--- config.mk ---
export PLATFORM = asap7
export DESIGN_NAME = seven_seg_scan_display
export DESIGN_NICKNAME = d
export VERILOG_FILES = /design/src/rtl/seven_seg_scan_display.sv
export SDC_FILE = /design/constraint.sdc
export NUM_CORES = 1
export LEC_CHECK = 0
export ABC_AREA = 1
export BUFFER_PORTS_ARGS = -buffer_cell BUFx4_ASAP7_75t_R
export CAP_MARGIN = 20
export CORE_AREA = 1 1 9.6 7.7
export CORNER = BC
export DETAILED_ROUTE_END_ITERATION = 10
export DIE_AREA = 0 0 10.6 8.7
export PLACE_DENSITY = 0.9
export SETUP_SLACK_MARGIN = 10.0
export SYNTH_ARGS = -nofsm -noshare
export SYNTH_HDL_FRONTEND = slang
export SYNTH_SLANG_ARGS = --single-unit
--- constraint.sdc ---
# times in ps, capacitances in fF
create_clock -name int_osc -period 220 [get_ports int_osc]
set_input_delay 22 -clock int_osc [delete_from_list [all_inputs] [get_ports int_osc]]
set_output_delay 22 -clock int_osc [all_outputs]
set_load 2 [all_outputs]
--- src/rtl/seven_seg_scan_display.sv ---
// seven_seg_scan_display: multi-digit seven-segment scan driver.
// Keeps a shift history of the last NUM_DIGITS key codes and time-multiplexes
// them onto one shared active-low segment bus with active-low anode enables.
// Optional feature macro: SSD_BLANK_EMPTY_EN (digits never written stay dark).
module seven_seg_scan_display #(
  parameter int NUM_DIGITS   = 2,
  parameter int REFRESH_DIV  = 24000,
  parameter int BLANK_CYCLES = 200
) (
  input  logic                  int_osc,
  input  logic                  reset,
  input  logic                  key_valid,
  input  logic [3:0]            key_code,
  input  logic                  clear,
  output logic [6:0]            seg,
  output logic [NUM_DIGITS-1:0] an,
  output logic [2:0]            scan_idx
);

  localparam int              CNT_W     = (REFRESH_DIV > 1) ? $clog2(REFRESH_DIV) : 1;
  localparam logic [CNT_W-1:0] CNT_LAST  = CNT_W'(REFRESH_DIV - 1);
  localparam logic [CNT_W-1:0] BLANK_END = CNT_W'(BLANK_CYCLES);
  localparam logic [2:0]       IDX_LAST  = 3'(NUM_DIGITS - 1);
  localparam logic [6:0]       SEG_OFF   = 7'b1111111;

  // Active-low abcdefg pattern for one hex digit.
  function automatic logic [6:0] decode(input logic [3:0] code);
    logic [6:0] pat;
    case (code)
      4'h0:    pat = 7'b0000001;
      4'h1:    pat = 7'b1001111;
      4'h2:    pat = 7'b0010010;
      4'h3:    pat = 7'b0000110;
      4'h4:    pat = 7'b1001100;
      4'h5:    pat = 7'b0100100;
      4'h6:    pat = 7'b0100000;
      4'h7:    pat = 7'b0001111;
      4'h8:    pat = 7'b0000000;
      4'h9:    pat = 7'b0001100;
      4'hA:    pat = 7'b0001000;
      4'hB:    pat = 7'b1100000;
      4'hC:    pat = 7'b0110001;
      4'hD:    pat = 7'b1000010;
      4'hE:    pat = 7'b0110000;
      default: pat = 7'b0111000;
    endcase
    return pat;
  endfunction

  logic [3:0]            hist [NUM_DIGITS];
  logic [CNT_W-1:0]      cnt;
  logic [2:0]            idx;
  logic [3:0]            cur_code;
  logic [6:0]            cur_seg;
  logic [NUM_DIGITS-1:0] cur_an;
`ifdef SSD_BLANK_EMPTY_EN
  logic [NUM_DIGITS-1:0] written;
  logic                  cur_written;
`endif

  // Key history: newest code enters digit 0, older codes move up, oldest falls off.
  always_ff @(posedge int_osc) begin
    if (reset || clear) begin
      for (int i = 0; i < NUM_DIGITS; i++) begin
        hist[i] <= 4'h0;
      end
`ifdef SSD_BLANK_EMPTY_EN
      written <= '0;
`endif
    end else if (key_valid) begin
      hist[0] <= key_code;
      for (int i = 1; i < NUM_DIGITS; i++) begin
        hist[i] <= hist[i-1];
      end
`ifdef SSD_BLANK_EMPTY_EN
      written[0] <= 1'b1;
      for (int i = 1; i < NUM_DIGITS; i++) begin
        written[i] <= written[i-1];
      end
`endif
    end
  end

  // Slot timer: each digit owns REFRESH_DIV cycles, then the scan moves on.
  always_ff @(posedge int_osc) begin
    if (reset) begin
      cnt <= '0;
      idx <= 3'd0;
    end else if (cnt == CNT_LAST) begin
      cnt <= '0;
      idx <= (idx == IDX_LAST) ? 3'd0 : idx + 3'd1;
    end else begin
      cnt <= cnt + 1'b1;
    end
  end

  // Pick the digit under scan and build its anode mask and segment pattern.
  always_comb begin
    cur_code = 4'h0;
    cur_an   = '1;
`ifdef SSD_BLANK_EMPTY_EN
    cur_written = 1'b0;
`endif
    for (int i = 0; i < NUM_DIGITS; i++) begin
      if (idx == 3'(i)) begin
        cur_code  = hist[i];
        cur_an[i] = 1'b0;
`ifdef SSD_BLANK_EMPTY_EN
        cur_written = written[i];
`endif
      end
    end
`ifdef SSD_BLANK_EMPTY_EN
    cur_seg = cur_written ? decode(cur_code) : SEG_OFF;
`else
    cur_seg = decode(cur_code);
`endif
  end

  // Registered pin drive; the start of every slot is dark so the previous digit cannot ghost.
  always_ff @(posedge int_osc) begin
    if (reset) begin
      seg      <= SEG_OFF;
      an       <= '1;
      scan_idx <= 3'd0;
    end else if (cnt < BLANK_END) begin
      seg      <= SEG_OFF;
      an       <= '1;
      scan_idx <= idx;
    end else begin
      seg      <= cur_seg;
      an       <= cur_an;
      scan_idx <= idx;
    end
  end

endmodule

==> results of run 1 <==
## layout make-up
type | instances | area, um^2 | share of cell area [%]
Tap cell | 48 | 1.40 | 3.90
Inverter | 38 | 1.68 | 4.67
Clock buffer | 6 | 0.481 | 1.34
Timing Repair Buffer | 27 | 2.58 | 7.19
Sequential cell | 38 | 11.1 | 30.9
Multi-Input combinational cell | 165 | 18.7 | 52.1
## cell usage after synthesis (all sizes together), types with 4 or more instances
cell type	instances	area share, %
NAND3	9	4.5
NAND2	38	12
NOR2	39	11
AO21	7	2.0
AOI21	10	3.6
DFFHQN	38	34
XOR2	4	2.0
INV	38	5.2
BUF	8	2.1
AO22	8	3.3
AND3	9	2.5
OAI21	12	4.4
NOR3	16	8.0
AND2	7	2.1
## critical path: stages (launching register included)
cell	delay, ps
DFFHQNx1	54
NAND2x2	37
NOR2x2	25
NAND2x1	19
NAND2x2	16
NOR2x2	15
NAND2x1	10
NAND3x1	11
## state kept, by name, summed over array words and instances, names as in the netlist
signal,cells
seg,7
scan_idx,3
cnt,15
hist,8
idx,3
an,2
## power breakdown
group	internal, W	switching (W)
Clock	0.0000418	0.0000780
Sequential	0.000261	0.00000256
Combinational	0.0000136	0.0000206
Total	0.000317	0.000101
## routing by layer
| layer | track usage, % | vias up | part of all wire (%) |
|---|---|---|---|
| M3 | 11.9 | 89 | 44 |
| M6 | 0 | 0 | 0 |
| M7 | 0 | - | 0 |
| M1 | - | 837 | - |
| M2 | 16.5 | 1018 | 44 |
| M4 | 1.99 | 9 | 9.4 |
| M5 | 1.87 | 0 | 2.0 |
## through the flow
| step | worst slack [ps] | total power [W] |
|---|---|---|
| floorplan | 29.1 | 0.000302 |
| global placement | 23.8 | 0.000307 |
| detailed placement | 19.2 | 0.000307 |
| CTS | 17.5 | 0.000419 |
| global route | 11.7 | 0.000428 |
| finish | 16.8 | 0.000418 |
## worst max-delay path by stage
| stage | from | depth (start not counted) | to |
|---|---|---|---|
| floorplan | idx[1] | 8 | seg[0] |
| global placement | idx[1] | 8 | seg[4] |
| global route | idx[1] | 7 | seg[3] |
| detailed placement | idx[1] | 8 | seg[4] |
| CTS | idx[1] | 7 | seg[0] |
| finish | idx[1] | 7 | seg[0] |
## cell families after synthesis
kind of cell	count (synthesis)	synth area share, %
compound gates	37	13.2
xor+xnor	6	3.00
buf+inv	46	7.31
flops	38	34.5
simple gates	122	42.0
==> results.sh, run 1 <==
export IMPL_power_density_nw_per_um2=11600
export IMPL_routabilityCongestion=0.543
export IMPL_clock_fmax_mhz=4920
export IMPL_mostFrequentLayoutCells="38 x DFFHQNx1, 37 x INVx1, 35 x NOR2x1, 27 x NAND2x1, 19 x BUFx4"
export IMPL_cts_tree="built"
export IMPL_drc_errors=0
export IMPL_wl_um=459
export IMPL_utilization_pct=65.0
export IMPL_ys_seq_area_share_pct=34.5
export IMPL_fin_crit_sh_pct=92.4
export IMPL_diodes=0
export IMPL_final_common_cell="DFFHQNx1"
export IMPL_cts_made_buffers=5
export IMPL_max_slew_margin_pct=79.4
export IMPL_num_io_pins=20
export IMPL_drt_iter0_drc=22
export IMPL_grt_max_degree=14
export IMPL_cts_root_buf="BUFx2"
export IMPL_rrSetupSlack_ps=17
export IMPL_syn_num_nets=257
export IMPL_placed_cell_area_um2=35.1
export IMPL_die_w_um=10.6
export IMPL_nets=283
export IMPL_tns_ps=0
export IMPL_cap_violations=0
export IMPL_rows=24
export IMPL_viasPerCell=6.07
export IMPL_wl_per_cell_um=1.43
export IMPL_cts_resized=0
export IMPL_hold_viol_final=0
export IMPL_holdPathStages=2
export IMPL_fin_crit_ps=203
export IMPL_drive_above_1_share_pct=23.0
export IMPL_wl_m2_um=202
export IMPL_grt_util_all_layers_pct=6.59
export IMPL_critPathLaunchType="register"
export IMPL_grt_pass1_wl_um=784
export IMPL_dr_wl_m4_um=43
export IMPL_setup_viol=0
export IMPL_cp_required_ps=245
export IMPL_synth_seq_cells=38
export IMPL_hold_end="hist[0][1]"
export IMPL_synth_cell_type_count=24
export IMPL_grt_overflow_total=0
export IMPL_ant_nets=0
export IMPL_r2r_start="idx[1]"
export IMPL_synth_flop_cell="DFFHQNx1"
export IMPL_cts_buffer_depth=2
export IMPL_first_pass_iters=3
export IMPL_r2r_cells=7
export IMPL_die_area_um2=92.2
export IMPL_wl_m3_um=203
export IMPL_clk_pin_slew_ps=23
export IMPL_cts_setup_buffers=0
export IMPL_path_class="reg2reg"
export IMPL_core_area_um2=55.3
export IMPL_avgSynthCellArea_um2=0.129
export IMPL_io_buffers=19
export IMPL_rsz0062_at_grt="false"
export IMPL_finClkSkew_ps=2.91
export IMPL_htreeDepth=2
export IMPL_end_kind="register"
export IMPL_hpwl_um=373
export IMPL_hold_buffers=1
export IMPL_synth_cells=249
export IMPL_ys_warn_count=1
export IMPL_clock_latency_ps=38
export IMPL_drv_slew=0
export IMPL_num_vias=1953
export IMPL_finish_instance_area_um2=35.9
export IMPL_hold_class="in2reg"
export IMPL_fin_cells=322
export IMPL_vdd_ir_drop_max_mv=3.52
export IMPL_cts_num_sinks=38
export IMPL_place_inst=312
export IMPL_synthArstFlopShare_pct=0
export IMPL_min_from="key_code[1]"
export IMPL_fillers=274
export IMPL_cp_max_fo=10
export IMPL_areaGrowthSynthToFinish_pct=11.8
export IMPL_worstReg2RegEnd="seg[0]"
export IMPL_tightest_slew_ps=66.1
export IMPL_arrival_ps=228
export IMPL_netlist_area_um2=32.1
export IMPL_die_h_um=8.70
export IMPL_p_leak_nw=22.4
export IMPL_start_util_pct=58.1
export IMPL_hold_ws_ps=1.37
export IMPL_status="complete, no violations"
export IMPL_first_global_vias=1845
No activity file was read; power rests on OpenSTA's default activity.
==> run 2, diff against run 1 <==
==> constraint.sdc (replaced) <==
# times in ps, capacitances in fF
create_clock -name int_osc -period 220 [get_ports int_osc]
set_input_delay 44 -clock int_osc [delete_from_list [all_inputs] [get_ports int_osc]]
set_output_delay 44 -clock int_osc [all_outputs]
set_load 2 [all_outputs]
==> run 2 against run 1 <==
  * Largest cell class unchanged
  * Clock power barely moved
  * Clock-buffer cell count unchanged
  * First-iteration DRC count is 41% lower
  * Maximum frequency rose by 0.17%
  * Flip-flop and latch count is the same
  * Clock skew down 0.068 ps
==> results.sh, run 2 (synthesis results as in run 1) <==
export IMPL_mostFrequentLayoutCells="38 x DFFHQNx1, 37 x INVx1, 35 x NOR2x1, 27 x NAND2x1, 19 x BUFx4"
export IMPL_wl_per_cell_um=1.43
export IMPL_cts_resized=0
export IMPL_nets=279
export IMPL_regArea_um2=11.1
export IMPL_clock_latency_ps=38
export IMPL_cp_max_fo=10
export IMPL_cts_root_buf="BUFx2"
export IMPL_p_comb_share_pct=7.9
export IMPL_grt_max_degree=14
export IMPL_viasPerCell=6.12
export IMPL_cts_setup_buffers=0
export IMPL_start_util_pct=58.1
export IMPL_core_area_um2=55.3
export IMPL_setup_viol=0
export IMPL_cap_violations=0
export IMPL_final_common_cell="DFFHQNx1"
export IMPL_hold_viol_final=0
export IMPL_first_global_vias=1839
export IMPL_arrival_ps=228
export IMPL_power_internal_w=0.000315
export IMPL_netSwitchingPower_w=0.000101
export IMPL_io_buffers=19
export IMPL_rrSetupSlack_ps=17
export IMPL_cts_tree="built"
export IMPL_status="complete, no violations"
export IMPL_fin_crit_sh_pct=92.2
export IMPL_drive_above_1_share_pct=21.9
export IMPL_grt_overflow_total=0
export IMPL_reg_largest_list="cnt (15), hist (8), seg (7)"
export IMPL_switching_share_pct=24.2
export IMPL_p_leak_nw=22.2
export IMPL_end_kind="register"
export IMPL_routabilityCongestion=0.543
export IMPL_drc_errors=0
export IMPL_cts_buffer_depth=2
export IMPL_largest_register="cnt"
export IMPL_hpwl_um=373
export IMPL_clockPowerShare_pct=28.8
export IMPL_worst_slack_ps=17.1
export IMPL_critPathSlowestCell="DFFHQNx1"
export IMPL_drt_iter0_drc=13
export IMPL_cts_num_sinks=38
export IMPL_multiInputGateArea_um2=18.7
export IMPL_vdd_ir_drop_max_mv=3.52
export IMPL_first_pass_iters=3
export IMPL_tns_ps=0
export IMPL_rsz0062_at_grt="false"
export IMPL_drv_slew=0
export IMPL_diodes=0
export IMPL_grt_util_all_layers_pct=6.57
export IMPL_htreeDepth=2
export IMPL_cp_slowest_stage_delay_ps=54
export IMPL_rows=24
export IMPL_wl_um=456
export IMPL_crit_chain="NAND2x2, NOR2x2, NAND2x1, NAND2x2, NOR2x2, NAND2x1, NAND3x1"
export IMPL_cts_made_buffers=5
export IMPL_die_w_um=10.6
export IMPL_die_area_um2=92.2
export IMPL_largest_reg_flops=15
export IMPL_tightest_slew_ps=66.5
export IMPL_cp_required_ps=245
export IMPL_hold_class="in2reg"
export IMPL_num_vias=1945
export IMPL_max_slew_margin_pct=79.2
export IMPL_power_frac_seq_pct=63.4
export IMPL_critPathLaunchType="register"
export IMPL_fillers=273
export IMPL_die_h_um=8.70
export IMPL_finClkSkew_ps=2.84
export IMPL_areaGrowthSynthToFinish_pct=10.9
export IMPL_clk_pin_slew_ps=23
export IMPL_path_class="reg2reg"
export IMPL_pre_cts_ws_ps=19.2
export IMPL_grt_pass1_wl_um=781
export IMPL_clock_fmax_mhz=4930
export IMPL_fin_crit_ps=203
export IMPL_power_density_nw_per_um2=11700
export IMPL_num_io_pins=20
export IMPL_hold_buffers=0
export IMPL_ant_nets=0
[run 2: cell type report]
class | instances | area share (%)
inverters | 38 | 4.71
multi-input cells | 165 | 52.5
well taps | 48 | 3.93
repair buffers | 23 | 6.43
clock buffers | 6 | 1.35
flip-flops and latches | 38 | 31.1
[run 2: per-stage QoR]
stage                     utilization (%)  cell area [um^2]  hold slack [ps]  cells  total power [W]
after floorplan                         -              32.1             43.5    249         0.000302
after global placement               63.6              35.1             45.5    312         0.000307
after detailed placement             63.6              35.1             46.2    312         0.000307
after CTS                            64.4              35.6             18.4    318         0.000419
after global routing                 64.4              35.6             18.2    318         0.000426
final                                64.4              35.6             19.7    318         0.000416
[run 2: final timing paths]
kind                             start     endpoint  depth (start not counted)
worst max-delay path            idx[1]       seg[0]                          7
worst min-delay path             reset       idx[2]                          2
worst min register to register  idx[1]  scan_idx[1]                          1
worst max register to register  idx[1]       seg[0]                          7
[run 2: worst max-delay path, delay by kind of cell (launching register included)]
kind | cells | cell delay (ps)
and+or+nand+nor | 7 | 133
DFF | 1 | 54
[run 2: power groups by stage]
stage	clock network (W)	logic (W)	registers, W
final	0.000120	0.0000327	0.000264
after global placement	0	0.0000323	0.000274
after floorplan	0	0.0000272	0.000274
after CTS	0.000122	0.0000327	0.000264
after detailed placement	0	0.0000327	0.000275
after global routing	0.000128	0.0000341	0.000264
[run 2: routing by layer]
| metal | track usage (%) | routed length, um | vias to the layer above |
|---|---|---|---|
| M1 | - | - | 829 |
| M4 | 1.99 | 44 | 9 |
| M6 | 0 | 0 | 0 |
| M5 | 1.87 | 9 | 0 |
| M2 | 16.5 | 202 | 1013 |
| M7 | 0 | 0 | - |
| M3 | 11.8 | 200 | 94 |
